[src/rtl/cube_pkg.sv]
// Shared definitions for the light-cube scan engine: default geometry,
// derived address width and the scan FSM state encoding.
package cube_pkg;

    localparam int N_DEF         = 8;
    localparam int DWELL_W_DEF   = 16;
    localparam int SPEED_W_DEF   = 4;
    localparam int BLANK_CYC_DEF = 4;
    localparam int ADDR_W        = $clog2(N_DEF * N_DEF);
    localparam int DWELL_PROD_W  = DWELL_W_DEF + SPEED_W_DEF;

    typedef enum logic [2:0] {
        S_IDLE,
        S_SETUP,
        S_STROBE,
        S_SHOW,
        S_BLANK
    } scan_state_t;

endpackage

[src/rtl/cube_frame_dbuf.sv]
// Double-buffered N*N x N frame store: the writer always targets the back
// buffer, the scanner always reads the front buffer, swap flips the roles.
module cube_frame_dbuf
    import cube_pkg::*;
#(
    parameter int N  = N_DEF,
    parameter int AW = $clog2(N * N)
) (
    input  logic          clk,
    input  logic          rst,
    input  logic          swap,
    input  logic          wr_en,
    input  logic [AW-1:0] wr_addr,
    input  logic [N-1:0]  wr_data,
    input  logic [AW-1:0] rd_addr,
    output logic [N-1:0]  rd_data
);

    logic [N-1:0] mem0_q [N*N];
    logic [N-1:0] mem0_d [N*N];
    logic [N-1:0] mem1_q [N*N];
    logic [N-1:0] mem1_d [N*N];
    logic         sel_q, sel_d;
    logic         wr_ok;

    assign wr_ok = wr_en && ({1'b0, wr_addr} < (AW + 1)'(N * N));

    // sel=0: front is mem0, back is mem1. Writes use the pre-swap sel.
    always_comb begin
        mem0_d = mem0_q;
        mem1_d = mem1_q;
        sel_d  = swap ? ~sel_q : sel_q;
        if (wr_ok) begin
            if (sel_q) mem0_d[wr_addr] = wr_data;
            else       mem1_d[wr_addr] = wr_data;
        end
    end

    always_ff @(posedge clk or posedge rst) begin
        if (rst) begin
            mem0_q <= '{default: '0};
            mem1_q <= '{default: '0};
            sel_q  <= 1'b0;
        end else begin
            mem0_q <= mem0_d;
            mem1_q <= mem1_d;
            sel_q  <= sel_d;
        end
    end

    assign rd_data = sel_q ? mem1_q[rd_addr] : mem0_q[rd_addr];

endmodule

[src/rtl/cube_scan_engine.sv]
// NxNxN light-cube scanner: per layer, latch N row bytes serially, light the
// layer for a programmable dwell, blank, and swap buffers at frame boundaries.
module cube_scan_engine
    import cube_pkg::*;
#(
    parameter int N         = N_DEF,
    parameter int DWELL_W   = DWELL_W_DEF,
    parameter int SPEED_W   = SPEED_W_DEF,
    parameter int BLANK_CYC = BLANK_CYC_DEF
) (
    input  logic                   clk,
    input  logic                   rst,
    input  logic                   enable,
    input  logic [DWELL_W-1:0]     base_dwell,
    input  logic [SPEED_W-1:0]     speed,
    input  logic                   wr_en,
    input  logic [$clog2(N*N)-1:0] wr_addr,
    input  logic [N-1:0]           wr_data,
    input  logic                   swap_req,
    output logic                   swap_ack,
    output logic                   frame_start,
    output logic [N-1:0]           high_csn,
    output logic [N-1:0]           row,
    output logic [N-1:0]           row_cs
);

    localparam int AW    = $clog2(N * N);
    localparam int IDX_W = (N > 1) ? $clog2(N) : 1;
    localparam int CNT_W = DWELL_W + SPEED_W;
    localparam logic [IDX_W-1:0] LAST = IDX_W'(N - 1);

    scan_state_t      state_q, state_d;
    logic [IDX_W-1:0] layer_q, layer_d, r_q, r_d;
    logic [CNT_W-1:0] cnt_q, cnt_d;
    logic             swap_pend_q, swap_pend_d;
    logic             swap_ack_q, swap_ack_d;
    logic             frame_start_q, frame_start_d;
    logic [N-1:0]     high_csn_q, high_csn_d;
    logic [N-1:0]     row_q, row_d;
    logic [N-1:0]     row_cs_q, row_cs_d;
    logic [DWELL_W-1:0] base_eff;
    logic [CNT_W-1:0] dwell;
    logic             boundary, do_swap;
    logic [AW-1:0]    rd_addr;
    logic [N-1:0]     rd_data;

    // base*(speed+1) written as base*speed+base keeps every operand in CNT_W bits.
    assign base_eff = (base_dwell == '0) ? DWELL_W'(1) : base_dwell;
    assign dwell    = CNT_W'(base_eff) * CNT_W'(speed) + CNT_W'(base_eff);
    assign rd_addr  = AW'(int'(layer_q) * N + int'(r_q));

    cube_frame_dbuf #(.N(N), .AW(AW)) u_dbuf (
        .clk     (clk),
        .rst     (rst),
        .swap    (do_swap),
        .wr_en   (wr_en),
        .wr_addr (wr_addr),
        .wr_data (wr_data),
        .rd_addr (rd_addr),
        .rd_data (rd_data)
    );

    always_ff @(posedge clk or posedge rst) begin
        if (rst) state_q <= S_IDLE;
        else     state_q <= state_d;
    end

    always_comb begin
        state_d = state_q;
        if (!enable) begin
            state_d = S_IDLE;
        end else begin
            case (state_q)
                S_IDLE:   state_d = S_SETUP;
                S_SETUP:  state_d = S_STROBE;
                S_STROBE: state_d = (r_q == LAST) ? S_SHOW : S_SETUP;
                S_SHOW:   if (cnt_q == '0) state_d = S_BLANK;
                S_BLANK:  if (cnt_q == '0) state_d = S_SETUP;
                default:  state_d = S_IDLE;
            endcase
        end
    end

    // The dwell count is reloaded on every strobe so the value sampled on SHOW entry wins.
    always_comb begin
        layer_d = layer_q;
        r_d     = r_q;
        cnt_d   = cnt_q;
        if (!enable || state_q == S_IDLE) begin
            layer_d = '0;
            r_d     = '0;
        end else begin
            case (state_q)
                S_STROBE: begin
                    r_d   = (r_q == LAST) ? '0 : r_q + 1'b1;
                    cnt_d = dwell - CNT_W'(1);
                end
                S_SHOW:  cnt_d = (cnt_q == '0) ? CNT_W'(BLANK_CYC - 1) : cnt_q - 1'b1;
                S_BLANK: begin
                    if (cnt_q != '0) cnt_d = cnt_q - 1'b1;
                    else layer_d = (layer_q == LAST) ? '0 : layer_q + 1'b1;
                end
                default: ;
            endcase
        end
    end

    always_comb begin
        boundary      = enable && (state_q == S_BLANK) && (cnt_q == '0) && (layer_q == LAST);
        do_swap       = boundary && swap_pend_q;
        swap_pend_d   = do_swap ? 1'b0 : (swap_pend_q | swap_req);
        swap_ack_d    = do_swap;
        frame_start_d = enable && ((state_q == S_IDLE) || boundary);
        high_csn_d    = (state_d == S_SHOW) ? ~(N'(1) << layer_q) : '1;
        row_cs_d      = (state_d == S_STROBE) ? (N'(1) << r_q) : '0;
        row_d         = row_q;
        if (state_d == S_IDLE)       row_d = '0;
        else if (state_q == S_SETUP) row_d = rd_data;
    end

    always_ff @(posedge clk or posedge rst) begin
        if (rst) begin
            layer_q       <= '0;
            r_q           <= '0;
            cnt_q         <= '0;
            swap_pend_q   <= 1'b0;
            swap_ack_q    <= 1'b0;
            frame_start_q <= 1'b0;
            high_csn_q    <= '1;
            row_q         <= '0;
            row_cs_q      <= '0;
        end else begin
            layer_q       <= layer_d;
            r_q           <= r_d;
            cnt_q         <= cnt_d;
            swap_pend_q   <= swap_pend_d;
            swap_ack_q    <= swap_ack_d;
            frame_start_q <= frame_start_d;
            high_csn_q    <= high_csn_d;
            row_q         <= row_d;
            row_cs_q      <= row_cs_d;
        end
    end

    assign swap_ack    = swap_ack_q;
    assign frame_start = frame_start_q;
    assign high_csn    = high_csn_q;
    assign row         = row_q;
    assign row_cs      = row_cs_q;

endmodule

[config.mk]
export PLATFORM = ihp-sg13g2
export DESIGN_NAME = cube_scan_engine
export DESIGN_NICKNAME = d
export VERILOG_FILES = /design/src/rtl/cube_pkg.sv /design/src/rtl/cube_frame_dbuf.sv /design/src/rtl/cube_scan_engine.sv
export SDC_FILE = /design/constraint.sdc
export NUM_CORES = 2
export LEC_CHECK = 0
export BUFFER_PORTS_ARGS = -buffer_cell sg13g2_buf_2
export CELL_PAD_IN_SITES_DETAIL_PLACEMENT = 1
export CELL_PAD_IN_SITES_GLOBAL_PLACEMENT = 2
export CORE_ASPECT_RATIO = 0.7
export CORE_UTILIZATION = 30
export CTS_BUF_LIST = sg13g2_buf_8
export CTS_CLUSTER_SIZE = 6
export DETAILED_ROUTE_END_ITERATION = 8
export HOLD_SLACK_MARGIN = 0.1
export PLACE_DENSITY = 0.58
export SYNTH_ARGS = -nofsm -noshare
export SYNTH_HDL_FRONTEND = slang
export SYNTH_HIERARCHICAL = 1
export SYNTH_SLANG_ARGS = --single-unit
[constraint.sdc]
create_clock -name clk -period 47.5 [get_ports clk]
set_input_delay 2.375 -clock clk [delete_from_list [all_inputs] [get_ports clk]]
set_output_delay 2.375 -clock clk [all_outputs]
set_load 0.03 [all_outputs]
# After elaboration in Yosys (flattened, before gate mapping)
# Cells that the tools add are included.
# W data, S select, Z words.
[classes]
add_sub_neg = 6
n_mul = 1
n_lt_le_gt_ge = 3
eq_ne = 10
shifts = 2
muxes = 32
bitwise = 6
n_reduce_logical = 22
[op_table]
columns = ["op", "count"]
rows = [
  ["$bwmux W512", 2],
  ["$bmux W8 S6", 2],
  ["$mux W8", 10],
  ["$pmux W20 S3", 1],
  ["$demux W8 S6", 1],
  ["$mux W20", 2],
  ["$sub A20 B1 Y20 const B", 2],
  ["$mux W3", 10],
  ["$add A20 B16 Y20", 1],
  ["$logic_not A20 Y1", 1],
  ["$mul A16 B4 Y20", 1],
  ["$reduce_bool A20 Y1", 1],
  ["$logic_not A16 Y1", 1],
  ["$mux W16", 1],
  ["$shl A1 B3 Y8 const A", 2],
  ["$pmux W3 S5", 1],
  ["$ge A7 B7 Y1 const B", 2],
  ["$not A6 Y7", 2],
  ["$eq A3 B2 Y1 const B", 4],
  ["$eq A3 B3 Y1 const B", 3],
  ["$not A8 Y8", 1],
  ["$lt A7 B1 Y1 const B", 1],
  ["$add A3 B1 Y3 const B", 2],
  ["$add A6 B3 Y6", 1],
  ["other kinds (14)", 27],
]
[totals]
regBits = 1081
output_inout_bits = 26

# Longest topological paths before layout
[depth]
word_depth = 8
mapped_depth = 19
ltp_nobuf = 14

# Modules after synthesis
# The synthesis kept the hierarchy.
[modules_own_cells]
columns = ["module", "n_inst", "cells_per_inst", "area_per_inst_um2", "seq_area_each_um2"]
rows = [
  ["cube_frame_dbuf", 1, 3293, 89786.3, 50213.5],
  ["cube_scan_engine", 1, 1014, 11939.2, 2743.4],
]

# Least setup slack after synthesis
# Ideal clock, no wire load.
[synth_path]
path_kind = "input port to flip-flop"
start = "in speed[0]"
end = "reg cnt_q[18]"
arrival_time_ns = 4.643
t_required_ns = 47.372
slack_ns = 42.729
cell_stages = 17
path_cell_list = "buf_4 -> nor2b_1 -> buf_2 -> xor2_1 -> mux2_1 -> a22oi_1 -> nand3_1 -> nand4_1 -> nand3_1 -> a221oi_1 -> a221oi_1 -> buf_4 -> nor4_1 -> nor4_1 -> a221oi_1 -> or3_1 -> nand3_1"
[synth_via]
elab_chain_len = 4
[synth_rtl]
columns = ["element", "line", "text"]
rows = [
  ["start: declaration", "cube_scan_engine.sv:15", "input logic [SPEED_W-1:0] speed,"],
  ["$mul A16 B4 Y20", "cube_scan_engine.sv:49", "assign dwell = CNT_W'(base_eff) * CNT_W'(speed) + CNT_W'(base_eff);"],
  ["$add A20 B16 Y20", "cube_scan_engine.sv:49", ""],
  ["$sub A20 B1 Y20", "cube_scan_engine.sv:96", "cnt_d = dwell - CNT_W'(1);"],
  ["$pmux W20 S3", "cube_scan_engine.sv:93", "case (state_q)"],
  ["end signal: assignment", "cube_scan_engine.sv:135", "cnt_q <= cnt_d;"],
  ["end: declaration", "cube_scan_engine.sv:34", "logic [CNT_W-1:0] cnt_q, cnt_d;"],
]
# Every way passes these cells.
# A chain may end at the register's enable or synchronous reset.

# Worst setup path after layout
[layout_path]
start = "in speed[3]"
end = "reg cnt_q[18]"
# Same word-level chain as after synthesis.

==> impl_metrics.ini <==
[floorplanning]
taps = 0
io-pin-count = 65
die_w_um = 731
row_count = 128
initial_core_util_pct = 30.23
die_area_um2 = 381700
fp.coreArea_um2 = 336500
die_h_um = 522.2

[clock_network]
cts_sinks = 1081
clkTransAtPathRegs_ps = 30
clk_latency_ps = 510
cts_max_level = 5
hold_buffers = 0
cts_resized = 0
clockBufferDepth = 4
cts_buffers = 230
tritoncts = built
cts_setup_buffers = 0
root_buffer = buf_8

[drt]
route.detailed.drc = 0
drt_iter0_drc = 1337
wire_per_inst_um = 51.59
wl_um = 243000
drt_pass1_iterations = 4
dr_total_vias = 34690
vias_per_cell = 7.366
drt.antenna.violating_nets = 0

[worst_setup_path]
cpPeakStageDelay_ps = 340
crit_fanout = 8
path_delay_family = buffers and inverters
cp.buffers_inverters = 8
worstSetupPathType = in -> reg
crit_path_frequent_cell = buf_1
crit_path_end_kind = flip-flop
required_ps = 47860
crit_arrival_ps = 5740
cp_cell_sequence = buf_2, buf_1, buf_1, buf_1, buf_1, buf_1, buf_1, buf_1, nand3b_1, and3_1, o21ai_1, a21oi_1, o21ai_1, a21oi_1, nor2_1, o21ai_1, and3_1, o21ai_1, nand4_1, a221oi_1, or3_1, nand3_1
crit_slowest_cell = a221oi_1
crit_path_start_kind = primary input

[logic_synthesis]
synth_top_area_share_pct = 52.06
synth.most_common_cell = mux2_1
ys_ff_latch = 1081
synthTopCellsByCount = mux2_1, dfrbpq_1, mux4_1
ys_warn_count = 4
ys_seq_area_share_pct = 52.06
ys_types = 41
syn_nets = 4346
ys.flop_type = dfrbpq_1
syn_area_um2 = 101700
synth_area_leaders = dfrbpq_1, mux2_1, mux4_1
synthCells = 4307
syn_area_per_cell_um2 = 23.62
synth_top_cell_by_area = dfrbpq_1

[global_routing]
grt_pass1_vias = 40080
grt_max_degree = 17
overflow = 0
grt_pass1_wl_um = 347000
track_usage_pct = 8.076
antenna_found_initial = 7

[finish]
final_nets = 4735
layout-drive-gt1-share_pct = 7.393
final_util_pct = 31.47
fin_area_um2 = 105900
stdcell_count = 4710
area_growth_pct = 4.098
fillCellCount = 22190

[timing]
worst_slew_pin_slew_ps = 997.8
final-hold-violation-count = 0
period_share_pct = 11.32
grt_setup_unrepaired = no
whs_ps = 294.3
relSlewSlack_pct = 60.21
finalSetupTns_ps = 0
setup_violations = 0
slew_violations = 0
fmax_mhz = 186.0
skew_ps = 22.67
min_period_ps = 5378
drv_fanout = 1

[power]
powerDensity_nw_per_um2 = 20.55
vdd_drop_max_mv = 0.3494
power.leakage_uw = 14.72

[worst_hold_path]
hold_path_class = reg -> reg

[run_status]
violations = fanout limit
status = finished with violations

[placement]
dpl_cell_area_um2 = 100200
dp.cells = 4464
place_congestion = 0.4511
portBuffers = 64
place.detailed.hpwl_um = 182300

[flow_run]
maxCapViolations = 0
metrics by stage:
| step | setup WS [ps] | power (µW) |
|---|---|---|
| 2_1_floorplan | 27760 | 1552 |
| 3_3_place_gp | 41600 | 1534 |
| 3_5_place_dp | 41650 | 1534 |
| 4_1_cts | 42260 | 2168 |
| 5_1_grt | 41870 | 2226 |
| 6_report | 42120 | 2177 |
sequential cells by signal, summed over array words and instances (netlist names):
name,flops
cnt_q,20
frame_start,1
high_csn,8
layer_q,3
r_q,3
row,8
row_cs,8
state_q,3
swap_ack,1
swap_pend_q,1
u_dbuf/mem0_q,512
u_dbuf/mem1_q,512
u_dbuf/sel_q,1
power breakdown:
part           switching [µW]  internal, µW
combinational            95.3          87.1
clock                     267           373
sequential               23.1          1320
tightest hold or removal path: stages, from the launching register on:
cell      delay, ps
dfrbpq_1        180
o21ai_1          50
o21ai_1          40
path summary, 6_finish.rpt:
path / startpoint / end / slack [ps] / depth (start not counted)
worst min-delay path: cnt_q[6] / cnt_q[6] / 290 / 2
min in group asynchronous: rst / cnt_q[5] / 2180 / 2
worst min register to register: cnt_q[6] / cnt_q[6] / 290 / 2
worst max-delay path: speed[3] / cnt_q[18] / 42120 / 22
worst max register to register: r_q[2] / row[0] / 43300 / 14
max in group asynchronous: rst / u_dbuf/mem0_q[230] / 42780 / 11
cell usage in the layout, fill, tap and decap left out, drive strengths merged:
cell type / n
nor2: 251
dfrbpq: 1081
a221oi: 44
xnor2: 62
nand2: 130
mux2: 1089
nand3b: 18
a21o: 34
inv: 75
nor4: 20
buf: 882
and2: 42
nor3: 33
antennanp: 3
nand3: 74
and4: 9
a22oi: 63
nor2b: 59
or4: 2
a21oi: 99
nand4: 17
mux4: 250
nand2b: 102
or3: 5
o21ai: 180
or2: 49
xor2: 24
and3: 13
routing by layer:
layer | track usage (%) | share of wire, % | routed length [µm] | vias up
Metal1 | - | - | - | 17340
Metal2 | 15.10 | 42 | 102500 | 17190
Metal3 | 16.79 | 57 | 139000 | 156
Metal4 | 0.02784 | 0.40 | 974 | 10
Metal5 | 0.05721 | 0.21 | 516 | -
cells by family (layout without fill, tap and decap cells):
logic type,Yosys count,count (layout),synth area share [%]
xor gates and xnor gates,86,86,1.227
DFF,1081,1081,52.06
AOI/OAI and AO/OA,420,420,4.223
muxes,1339,1339,28.79
buffers and inverters,557,957,6.614
other,0,3,0
and+or+nand+nor,824,824,7.090
final cells by class:
cell class	count	area [µm²]	area share, %
Antenna cell	3	16.33	0.01542
Timing Repair Buffer	641	4768	4.503
Inverter	73	411.9	0.3889
Clock buffer	241	5685	5.368
Sequential cell	1081	52960	50.01
Multi-Input combinational cell	2669	42040	39.70
Clock inverter	2	16.33	0.01542
Power figures use the tool's default switching activity.
